File: config.mk
export PLATFORM = asap7
export DESIGN_NAME = long_divider_flat
export DESIGN_NICKNAME = d
export VERILOG_FILES = /design/src/rtl/long_divider_if.sv /design/src/rtl/long_divider.sv /design/src/flat_wrapper.sv
export SDC_FILE = /design/constraint.sdc
export NUM_CORES = 1
export LEC_CHECK = 0
export BUFFER_PORTS_ARGS = -buffer_cell BUFx2_ASAP7_75t_R
export CORE_ASPECT_RATIO = 2
export CORE_MARGIN = 1
export CORE_UTILIZATION = 28
export CORNER = BC
export CTS_CLUSTER_DIAMETER = 5
export DETAILED_ROUTE_END_ITERATION = 8
export REMOVE_ABC_BUFFERS = 1
export SLEW_MARGIN = 20
export SYNTH_ARGS = -nofsm -noshare
export SYNTH_HDL_FRONTEND = slang
export SYNTH_SLANG_ARGS = --single-unit
File: constraint.sdc
# times in ps, capacitances in fF
create_clock -name clk -period 400 [get_ports clk]
set_clock_uncertainty 15 [all_clocks]
set_input_delay 20 -clock clk [delete_from_list [all_inputs] [get_ports clk]]
set_output_delay 20 -clock clk [all_outputs]
set_load 2 [all_outputs]
File: src/rtl/long_divider_if.sv
// Request/result bundle for long_divider: the requester drives start/D/M,
// the divider returns the registered Q/R, status and error flags.
interface long_divider_if;
  logic       start;
  logic [6:0] D;
  logic [3:0] M;
  logic [3:0] Q;
  logic [3:0] R;
  logic       busy;
  logic       done;
  logic       ovf;
  logic       dbz;

  modport master (output start, D, M, input Q, R, busy, done, ovf, dbz);
  modport slave  (input start, D, M, output Q, R, busy, done, ovf, dbz);
endinterface

File: src/rtl/long_divider.sv
// 7-bit / 4-bit restoring long divider, one dividend bit per clock, MSB first.
// Define LONG_DIVIDER_ERR_FLAGS_EN to drive the ovf/dbz flags; otherwise both read 0.
module long_divider (
  input  logic          clk,
  input  logic          rst,
  long_divider_if.slave div_if
);

  typedef enum logic [1:0] {IDLE, RUN, DONE} state_t;

  state_t      state_q;
  logic [2:0]  cnt_q;
  logic [6:0]  work_q;
  logic [3:0]  dsr_q;
  logic [3:0]  rem_q;
  logic [3:0]  q_q;
  logic [3:0]  r_q;
  logic        busy_q;
  logic        done_q;
  logic        ovf_q;
  logic        dbz_q;

  logic [4:0]  rem_shift;
  logic        fits;
  logic [3:0]  rem_d;
  logic [6:0]  work_d;

  // work_q shifts dividend bits out of the top while quotient bits enter at
  // the bottom, so after 7 steps it holds the full 7-bit quotient.
  always_comb begin
    rem_shift = {rem_q, work_q[6]};
    fits      = (rem_shift >= {1'b0, dsr_q});
    // The difference is below M whenever it is taken, so 4 bits suffice.
    rem_d     = fits ? (rem_shift[3:0] - dsr_q) : rem_shift[3:0];
    work_d    = {work_q[5:0], fits};
  end

  always_ff @(posedge clk) begin
    if (rst) begin
      state_q <= IDLE;
      cnt_q   <= 3'd0;
      work_q  <= 7'd0;
      dsr_q   <= 4'd0;
      rem_q   <= 4'd0;
      q_q     <= 4'd0;
      r_q     <= 4'd0;
      busy_q  <= 1'b0;
      done_q  <= 1'b0;
      ovf_q   <= 1'b0;
      dbz_q   <= 1'b0;
    end else begin
      case (state_q)
        IDLE: begin
          done_q <= 1'b0;
          if (div_if.start) begin
            work_q  <= div_if.D;
            dsr_q   <= div_if.M;
            rem_q   <= 4'd0;
            cnt_q   <= 3'd0;
            busy_q  <= 1'b1;
            state_q <= RUN;
          end
        end
        RUN: begin
          work_q <= work_d;
          rem_q  <= rem_d;
          cnt_q  <= cnt_q + 3'd1;
          if (cnt_q == 3'd6) begin
            // With M == 0 every step "fits", giving Q = F and R = D[3:0].
            q_q     <= work_d[3:0];
            r_q     <= rem_d;
            done_q  <= 1'b1;
            state_q <= DONE;
`ifdef LONG_DIVIDER_ERR_FLAGS_EN
            ovf_q   <= |work_d[6:4];
            dbz_q   <= (dsr_q == 4'd0);
`endif
          end
        end
        DONE: begin
          done_q  <= 1'b0;
          busy_q  <= 1'b0;
          state_q <= IDLE;
        end
        default: begin
          done_q  <= 1'b0;
          busy_q  <= 1'b0;
          state_q <= IDLE;
        end
      endcase
    end
  end

  assign div_if.Q    = q_q;
  assign div_if.R    = r_q;
  assign div_if.busy = busy_q;
  assign div_if.done = done_q;
  assign div_if.ovf  = ovf_q;
  assign div_if.dbz  = dbz_q;

endmodule

File: src/flat_wrapper.sv
// flat-port wrapper written by rule: the top's interface ports become plain ports
module long_divider_flat 
  (clk, rst, div_if_start, div_if_D, div_if_M, div_if_Q, div_if_R, div_if_busy, div_if_done, div_if_ovf, div_if_dbz);
  long_divider_if div_if_i ();
  input  logic clk;
  input  logic rst;
  input wire logic [$bits(div_if_i.start)-1:0] div_if_start;
  input wire logic [$bits(div_if_i.D)-1:0] div_if_D;
  input wire logic [$bits(div_if_i.M)-1:0] div_if_M;
  output wire logic [$bits(div_if_i.Q)-1:0] div_if_Q;
  output wire logic [$bits(div_if_i.R)-1:0] div_if_R;
  output wire logic [$bits(div_if_i.busy)-1:0] div_if_busy;
  output wire logic [$bits(div_if_i.done)-1:0] div_if_done;
  output wire logic [$bits(div_if_i.ovf)-1:0] div_if_ovf;
  output wire logic [$bits(div_if_i.dbz)-1:0] div_if_dbz;
  assign div_if_i.start = div_if_start;
  assign div_if_i.D = div_if_D;
  assign div_if_i.M = div_if_M;
  assign div_if_Q = div_if_i.Q;
  assign div_if_R = div_if_i.R;
  assign div_if_busy = div_if_i.busy;
  assign div_if_done = div_if_i.done;
  assign div_if_ovf = div_if_i.ovf;
  assign div_if_dbz = div_if_i.dbz;
  long_divider u_core (.clk(clk), .rst(rst), .div_if(div_if_i));
endmodule
==> reports/results.ini, run 1 <==
[pwr]
ir_worst_vdd_mv = 3.28
p_leak_uw = 0.0164
powerDensity_mw_per_mm2 = 10700

[sta]
fin_crit_ps = 263
slew_viol_final = 0
fin_hold_ws_ps = 1.00
rsz0062_at_grt = false
period_share = 0.658
fin_setup_tns_ps = 0
hold_violations = 0
setup_violations = 0
max_freq_mhz = 3800
slew_headroom = 0.626
worst_slew_pin_slew_ps = 120

[yosys]
synth.largest_area_cell = DFFHQNx1
syn_area_per_cell_um2 = 0.128
syn_area_um2 = 22.1
ys_types = 30
synth-seq-cells = 30
seq_area_frac_synth = 0.397
synth_top_area_frac = 0.397
ys.flop_type = DFFHQNx1
yosysWarnings = 1
async_reset_ff_frac = 0
synthCells = 173
netlist_top_cells_area = DFFHQNx1, NAND2x1, OA21x2, OA211x2, INVx1

[clock_tree]
clk_pin_slew_ps = 16
cts-root-buf = BUFx4
numCtsBuffers = 5
clk_latency_ps = 40
cts_tree = done
cts_resized = 0
clock_sinks = 30
clockBufferDepth = 2
postCtsSetupBuffers = 0
htreeDepth = 2
cts_hold_buf = 18

[routing]
dr.pass1.iters = 2
drtIter0Drc = 12
wl_m4_um = 35
wl_m2_um = 148
drt_wl_total_um = 396
wl_per_cell_um = 1.29
drc = 0
vias = 1572
routed_via_density = 5.14
dr_wl_m3_um = 195
final_antenna_net_count = 0

[final_layout]
drive_gt1_frac = 0.425
n_antenna_cell = 0
nets = 228
syn_to_final_growth_pct = 28.8
layout_common_cells = BUFx2, DFFHQNx1, INVx1, NAND2x1, OA21x2
final_common_cell = BUFx2
fill_cells = 388

[placed_design]
io_buffers = 23
gp_congestion = 0.508
hpwl_um = 315

[hold_path]
worst_hold_path_type = in2reg

[floorplan]
placementRows = 46
die-area_um2 = 120
core_um2 = 77.1
pin_count = 26
initial_core_util = 0.286
die_x_um = 8.28
fp.dieH_um = 14.6

[setup_path]
path_cells = NAND2x1, NOR2x1, AND5x1, OR4x1
crit_family = simple AND/OR/NAND/NOR gates
crit_arrival_ps = 288
critPathKind = reg2reg
cp-end-kind = register
slowest_stage = NAND2x1
critPathRequiredTime_ps = 425
critPathMaxStageDelay_ps = 67
worstPathMaxFanout = 20
startpoint_type = register
cp.buffers_inverters = 0

[grt]
grt-ovfl-total = 0
grt_pass1_vias = 1598
grt_pass1_wl_um = 659
grtUsageTotal = 0.0432
grt_max_degree = 21

[flow_run]
drv_cap = 0

[run_status]
status = completed

## path summary, 6_finish.rpt
kind,start,endpoint,slack (ps),cells after the start
setup / recovery,u_core.state_q[1],u_core.div_if.R[0],137,4
hold / removal,div_if_start,u_core.work_q[1],1,3
setup reg to reg,u_core.state_q[1],u_core.div_if.R[0],137,4
hold reg to reg,u_core.work_q[3],u_core.work_q[3],20,1
## kinds of logic after synthesis
| family | synth area share |
|---|---|
| simple gates | 0.223 |
| fa+ha+maj | 0.0152 |
| compound gates | 0.264 |
| flops | 0.397 |
| other cells | 0.00198 |
| xor+xnor | 0.0145 |
| buf+inv | 0.0839 |
## layer usage
| metal | share of wire | global-route usage | up-vias |
|---|---|---|---|
| M1 | - | - | 666 |
| M2 | 0.37 | 0.0860 | 812 |
| M3 | 0.49 | 0.0856 | 79 |
| M4 | 0.088 | 0.0213 | 15 |
| M5 | 0.043 | 0.0183 | 0 |
| M6 | 0 | 0 | 0 |
| M7 | 0 | 0 | - |
## worst min-delay path, stage by stage
cell     delay [ps]
BUFx2            13
OAI21x1          25
OAI22x1           9
## per-stage QoR
step	total power, uW	instance area [um^2]	cells	util	setup slack (ps)
after floorplan	167	21.4	165	-	152
after global placement	175	25.8	280	0.335	134
after detailed placement	175	25.8	280	0.335	130
after CTS	305	28.4	306	0.368	136
after global routing	311	28.4	306	0.368	127
final	303	28.4	306	0.368	137
## synth_stat cells, types with 2 or more instances
cell / count
NOR2x1: 5
OA21x2: 14
AND2x2: 5
AND3x1: 5
NAND2x1: 17
OR4x1: 4
AO21x1: 7
INVx1: 26
BUFx2: 9
AND4x2: 2
DFFHQNx1: 30
AOI21x1: 2
OA211x2: 10
OAI22x1: 7
OR3x1: 8
OAI21x1: 4
OR2x2: 3
AO32x1: 2
XNOR2x2: 2
## sequential cells by signal, indices dropped and copies added (netlist names)
signal              flops
u_core.cnt_q            3
u_core.div_if.Q         4
u_core.state_q          2
u_core.div_if.R         4
u_core.div_if.done      1
u_core.dsr_q            4
u_core.work_q           7
u_core.rem_q            4
u_core.div_if.busy      1
## where the power goes
group	internal, uW	switching [uW]
logic	24.7	25.1
registers	119	5.63
clock network	85.8	42.2
total	230	72.9
## final cells by class
class                      count  area, um^2  share of cell area
inverter                      27        1.20              0.0421
tap                           92        2.68              0.0944
clock buffer                   8        1.30              0.0457
tie                            2      0.0875             0.00308
sequential                    30        8.75               0.308
multi-input combinational    106        11.4               0.402
timing repair buffer          41        2.99               0.105
Note: power is estimated with default switching activity, not from simulation.
==> run 2: changes to the inputs <==
--- a/config.mk
+++ b/config.mk
@@ -5,6 +5,7 @@
 export SDC_FILE = /design/constraint.sdc
 export NUM_CORES = 1
 export LEC_CHECK = 0
+export ABC_AREA = 1
 export BUFFER_PORTS_ARGS = -buffer_cell BUFx2_ASAP7_75t_R
 export CORE_ASPECT_RATIO = 2
 export CORE_MARGIN = 1
==> constraint.sdc (replaced) <==
# times in ps, capacitances in fF
create_clock -name clk -period 261 [get_ports clk]
set_clock_uncertainty 15 [all_clocks]
set_input_delay 13.05 -clock clk [delete_from_list [all_inputs] [get_ports clk]]
set_output_delay 13.05 -clock clk [all_outputs]
set_load 2 [all_outputs]
==> reports/results.ini, run 2 <==
[yosys]
synth_top_area_frac = 0.384  ; -0.0124
ys_types = 26  ; -13%
syn_area_um2 = 22.8  ; +3.2%
netlist_top_cells_area = DFFHQNx1, NAND2x1, AO21x1, INVx1, OAI21x1
synthCells = 193  ; +12%
synth.largest_area_cell = DFFHQNx1
ys.flop_type = DFFHQNx1
synth-seq-cells = 30  ; unchanged
ys_top_cells_by_count = INVx1, DFFHQNx1, NAND2x1
yosysWarnings = 1  ; unchanged
async_reset_ff_frac = 0  ; unchanged
synth.most_common_cell = INVx1
seq_area_frac_synth = 0.384  ; -0.0124
syn_area_per_cell_um2 = 0.118  ; -7.5%

[setup_path]
crit_arrival_ps = 212  ; -75 ps
critPathRequiredTime_ps = 277  ; -148 ps
worstPathMaxFanout = 5  ; -75%
critPathKind = reg2reg
startpoint_type = register
cp-end-kind = register

[final_layout]
largest_reg_flops = 7  ; unchanged
fill_cells = 429  ; +11%
drive_gt1_frac = 0.336  ; -0.0891
syn_to_final_growth_pct = 27.8
utilization = 0.371  ; +0.00262
n_antenna_cell = 0  ; unchanged
final_common_cell = BUFx2
nets = 255  ; +12%
top_register = u_core.work_q
layout_common_cells = BUFx2, INVx1, DFFHQNx1, NAND2x1, AO21x1
multi_input_area_um2 = 11.4  ; +0.26%
seqCellArea_um2 = 8.75  ; unchanged

[floorplan]
placementRows = 46  ; unchanged
pin_count = 26  ; unchanged
initial_core_util = 0.290  ; +0.00421
die-area_um2 = 124  ; +2.6%
die_x_um = 8.38  ; +1.2%
fp.dieH_um = 14.8  ; +1.4%
core_um2 = 78.5  ; +1.7%

[sta]
slew_viol_final = 0  ; unchanged
fin_crit_ps = 197  ; -66.6 ps
fin_setup_tns_ps = 0  ; unchanged
rsz0062_at_grt = false
setup_violations = 0  ; unchanged
period_share = 0.753  ; +0.0953
worst_slew_pin_slew_ps = 65.0  ; -54.6 ps
fin_hold_ws_ps = 1.58  ; +0.576 ps
fin_ws_ps = 64.4  ; -72.4 ps
slew_headroom = 0.797  ; +0.171
hold_violations = 0  ; unchanged
max_freq_mhz = 5090  ; +34%

[routing]
wl_m4_um = 19  ; -46%
routed_via_density = 4.84  ; -5.7%
wl_m2_um = 135  ; -8.8%
highest_layer = M5
dr_wl_m3_um = 260  ; +33%
dr.pass1.iters = 2  ; unchanged
drtIter0Drc = 23  ; +11
vias = 1613  ; +2.6%
final_antenna_net_count = 0  ; unchanged
wl_per_cell_um = 1.31  ; +1.2%
drt_wl_total_um = 436  ; +10%
drc = 0  ; unchanged

[clock_tree]
clk_latency_ps = 41  ; about the same
cts_tree = done
clockBufferDepth = 2  ; unchanged
clock_sinks = 30  ; unchanged
cts-root-buf = BUFx4
postCtsSetupBuffers = 0  ; unchanged
numCtsBuffers = 5  ; unchanged
cts_resized = 0  ; unchanged
clk_pin_slew_ps = 15  ; about the same
htreeDepth = 2  ; unchanged

[hold_path]
worst_hold_path_type = in2reg

[grt]
grt_max_degree = 15  ; -29%
grt_pass1_vias = 1675  ; +4.8%
grtUsageTotal = 0.0491  ; +0.00591
grt_pass1_wl_um = 735  ; +12%
grt-ovfl-total = 0  ; unchanged

[pwr]
power.total_uw = 446  ; +47%
powerDensity_mw_per_mm2 = 15300  ; +44%
p_leak_uw = 0.0165  ; +0.60%
ir_worst_vdd_mv = 2.33  ; -29%

[run_status]
status = completed

[placed_design]
gp_congestion = 0.507  ; -0.22%
place_ws_ps = 61.5  ; -68.3 ps
hpwl_um = 359  ; +14%
io_buffers = 23  ; unchanged

[flow_run]
drv_cap = 0  ; unchanged

-- run 2: final cells by class --
class	count	share of cell area
tie cells	2	0.00300
multi-input cells	113	0.393
inverters	42	0.0691
well taps	92	0.0921
repair buffers	46	0.116
flip-flops and latches	30	0.300
clock inverters	2	0.00501
clock buffers	6	0.0215
-- run 2: cell families (layout without fill, tap and decap cells) --
group           count (synthesis)  count (layout)  synth area share
other cells                     1               2           0.00192
buf+inv                        49              96             0.111
fa+ha+maj                       1               1           0.00896
simple gates                   53              53             0.214
compound gates                 57              57             0.265
xor+xnor                        2               2            0.0141
flops                          30              30             0.384
-- run 2: stage by stage --
step | cell area [um^2] | instances
after detailed placement | 26.7 | 303
final | 29.1 | 333
after global placement | 26.7 | 303
after floorplan | 22.3 | 187
after CTS | 29.1 | 333
after global routing | 29.1 | 333
-- run 2: timing repair --
item                       4_1_cts  5_1_grt
hold endpoints to repair        19        0
setup endpoints to repair        0        0
hold buffers                    22        0
-- run 2: report_power, final --
group,internal [uW],switching [uW]
clock network,58.9,66.8
logic,50.3,65.3
registers,191,14.1
total,300,146
-- run 2: worst paths after layout --
path	from	end	slack [ps]	cells after the start
setup / recovery	u_core.dsr_q[1]	u_core.rem_q[2]	64	8
setup reg to reg	u_core.dsr_q[1]	u_core.rem_q[2]	64	8
hold / removal	div_if_M[1]	u_core.dsr_q[1]	2	5
hold reg to reg	u_core.work_q[3]	u_core.work_q[3]	30	2
-- run 2: critical path, stage by stage, from the launching register on --
cell,delay [ps]
DFFHQNx1,59
INVx3,9
NOR2x1,12
NOR2x2,9
OAI21x1,17
AOI21x1,23
NAND2x1,16
NAND2x1,14
OAI21x1,10
-- run 2: routing by layer --
| layer | track usage | vias up |
|---|---|---|
| M5 | 0.0302 | 0 |
| M3 | 0.118 | 45 |
| M6 | 0 | 0 |
| M1 | - | 700 |
| M7 | 0 | - |
| M2 | 0.0755 | 850 |
| M4 | 0.0124 | 18 |
==> run 3: changes to the inputs <==
==> constraint.sdc (replaced) <==
# times in ps, capacitances in fF
create_clock -name clk -period 200 [get_ports clk]
set_clock_uncertainty 15 [all_clocks]
set_input_delay 10 -clock clk [delete_from_list [all_inputs] [get_ports clk]]
set_output_delay 10 -clock clk [all_outputs]
set_load 2 [all_outputs]
==> reports/results.ini, run 3 (synthesis gave the netlist of run 2 again) <==
[clock_tree]
clockBufferDepth = 2  ; unchanged
htreeDepth = 2  ; unchanged
clk_latency_ps = 41  ; about the same
cts_resized = 0  ; unchanged
clk_pin_slew_ps = 16  ; +2 ps
clock_sinks = 30  ; unchanged
numCtsBuffers = 5  ; unchanged
cts_tree = done
cts-root-buf = BUFx4
postCtsSetupBuffers = 0  ; unchanged
cts_hold_buf = 26  ; +18%

[final_layout]
drive_gt1_frac = 0.363  ; +0.0265
final_common_cell = BUFx2
n_antenna_cell = 0  ; unchanged
seqCellArea_um2 = 8.75  ; unchanged
fill_cells = 429  ; unchanged
layout_common_cells = BUFx2, INVx1, DFFHQNx1, NAND2x1, AO21x1
syn_to_final_growth_pct = 33.7
top_register = u_core.work_q
largest_reg_flops = 7  ; unchanged
utilization = 0.388  ; +0.0171
multi_input_area_um2 = 11.4  ; unchanged
nets = 265  ; +3.9%

[run_status]
status = completed

[routing]
dr.pass1.iters = 2  ; unchanged
drt_wl_total_um = 432  ; -0.92%
drc = 0  ; unchanged
final_antenna_net_count = 0  ; unchanged
wl_per_cell_um = 1.26  ; -3.8%
wl_m4_um = 19  ; unchanged
dr_wl_m3_um = 251  ; -3.5%
drtIter0Drc = 30  ; +30%
routed_via_density = 4.75  ; -1.9%
wl_m2_um = 142  ; +5.2%
vias = 1630  ; +1.1%

[grt]
grt_max_degree = 13  ; -2
grt_pass1_wl_um = 733  ; -0.27%
grt_pass1_vias = 1719  ; +2.6%
grt-ovfl-total = 0  ; unchanged
grtUsageTotal = 0.0483  ; -0.000822

[placed_design]
io_buffers = 23  ; unchanged
hpwl_um = 348  ; -3.0%
gp_congestion = 0.511  ; +0.91%

[pwr]
powerDensity_mw_per_mm2 = 22400  ; +46%
p_leak_uw = 0.0179  ; +8.2%
power.internal_uw = 491  ; +64%
seqPwrFrac = 0.390  ; -0.069
p_sw_frac = 0.280  ; -0.0477
ir_worst_vdd_mv = 4.90  ; +110%
netSwitchingPower_uw = 191  ; +31%
p_comb_frac = 0.232  ; -0.027
clkPwrFrac = 0.379  ; +0.097

[setup_path]
crit_family = flip-flops
slowest_stage = DFFHQNx1
critPathKind = reg2reg
crit_arrival_ps = 206  ; -7 ps
cp.buffers_inverters = 1  ; unchanged
cp-end-kind = register
critPathMaxStageDelay_ps = 52  ; -7 ps
worstPathMaxFanout = 5  ; unchanged
path_cells = INVx4, NAND2x2, NOR2x2, OAI21x1, AOI21x1, NAND2x1, NAND2x1, OAI21x1
startpoint_type = register
critPathRequiredTime_ps = 216  ; -61 ps

[sta]
hold_violations = 0  ; unchanged
fin_setup_tns_ps = 0  ; unchanged
slew_viol_final = 0  ; unchanged
worst_slew_pin_slew_ps = 52.4  ; -12.6 ps
fin_hold_ws_ps = 0.384  ; -1.20 ps
setup_violations = 0  ; unchanged
period_share = 0.948  ; +0.194
max_freq_mhz = 5280  ; +3.7%
rsz0062_at_grt = false
slew_headroom = 0.836  ; +0.0394
fin_crit_ps = 190  ; -7.06 ps

[floorplan]
die-area_um2 = 124  ; unchanged
die_x_um = 8.38  ; unchanged
placementRows = 46  ; unchanged
core_um2 = 78.5  ; unchanged
fp.dieH_um = 14.8  ; unchanged
initial_core_util = 0.290  ; unchanged
pin_count = 26  ; unchanged

[hold_path]
worst_hold_path_type = in2reg

[flow_run]
drv_cap = 0  ; unchanged

run 3: cell types whose count changed in the layout (fill, tap and decap cells not counted):
| cell | change |
|---|---|
| BUFx2 | +4 |
| BUFx3 | +6 |
| BUFx12 | +1 |
| INVx3 | -2 |
| BUFx24 | +1 |
run 3: worst paths after layout:
check             slack (ps)  cells past startpoint        startpoint                 end
setup / recovery          10                      8   u_core.dsr_q[0]     u_core.rem_q[0]
hold / removal           0.4                      5               rst  u_core.div_if.Q[0]
setup reg to reg          10                      8   u_core.dsr_q[0]     u_core.rem_q[0]
hold reg to reg           29                      2  u_core.work_q[3]    u_core.work_q[3]
run 3: power by group through the flow:
stage | combinational (uW) | sequential, uW | clock, uW
6_report | 158 | 266 | 258
5_1_grt | 166 | 267 | 267
4_1_cts | 159 | 266 | 260
3_5_place_dp | 147 | 274 | 0
3_3_place_gp | 147 | 274 | 0
2_1_floorplan | 122 | 272 | 0
run 3: worst reg2reg max path: stages, from the launching register on:
cell and delay [ps]:
DFFHQNx1 52, INVx4 9, NAND2x2 13, NOR2x2 11, OAI21x1 17, AOI21x1 23
NAND2x1 17, NAND2x1 12, OAI21x1 10
run 3: stage by stage:
stage	worst slack, ps	instance area [um^2]	power (uW)	instances
final	10.5	30.5	682	343
after detailed placement	10.2	27.3	421	309
after global placement	8.35	27.3	421	309
after floorplan	-5.43	22.3	394	187
after global routing	1.16	30.5	700	343
after CTS	9.55	30.5	685	343
run 3: metal layers:
metal  share of wire  vias up  GRT usage
M5             0.044        0     0.0247
M7                 0        -          0
M3              0.58       48      0.116
M4             0.044       19     0.0141
M1                 -      720          -
M2              0.33      843     0.0770
M6                 0        0          0
run 3: cell type report:
cell class / instances / area share
Multi-Input combinational cell: 113 / 0.376
Clock buffer: 8 / 0.0426
Inverter: 42 / 0.0661
Tap cell: 92 / 0.0881
Sequential cell: 30 / 0.287
Tie cell: 2 / 0.00287
Timing Repair Buffer: 56 / 0.137
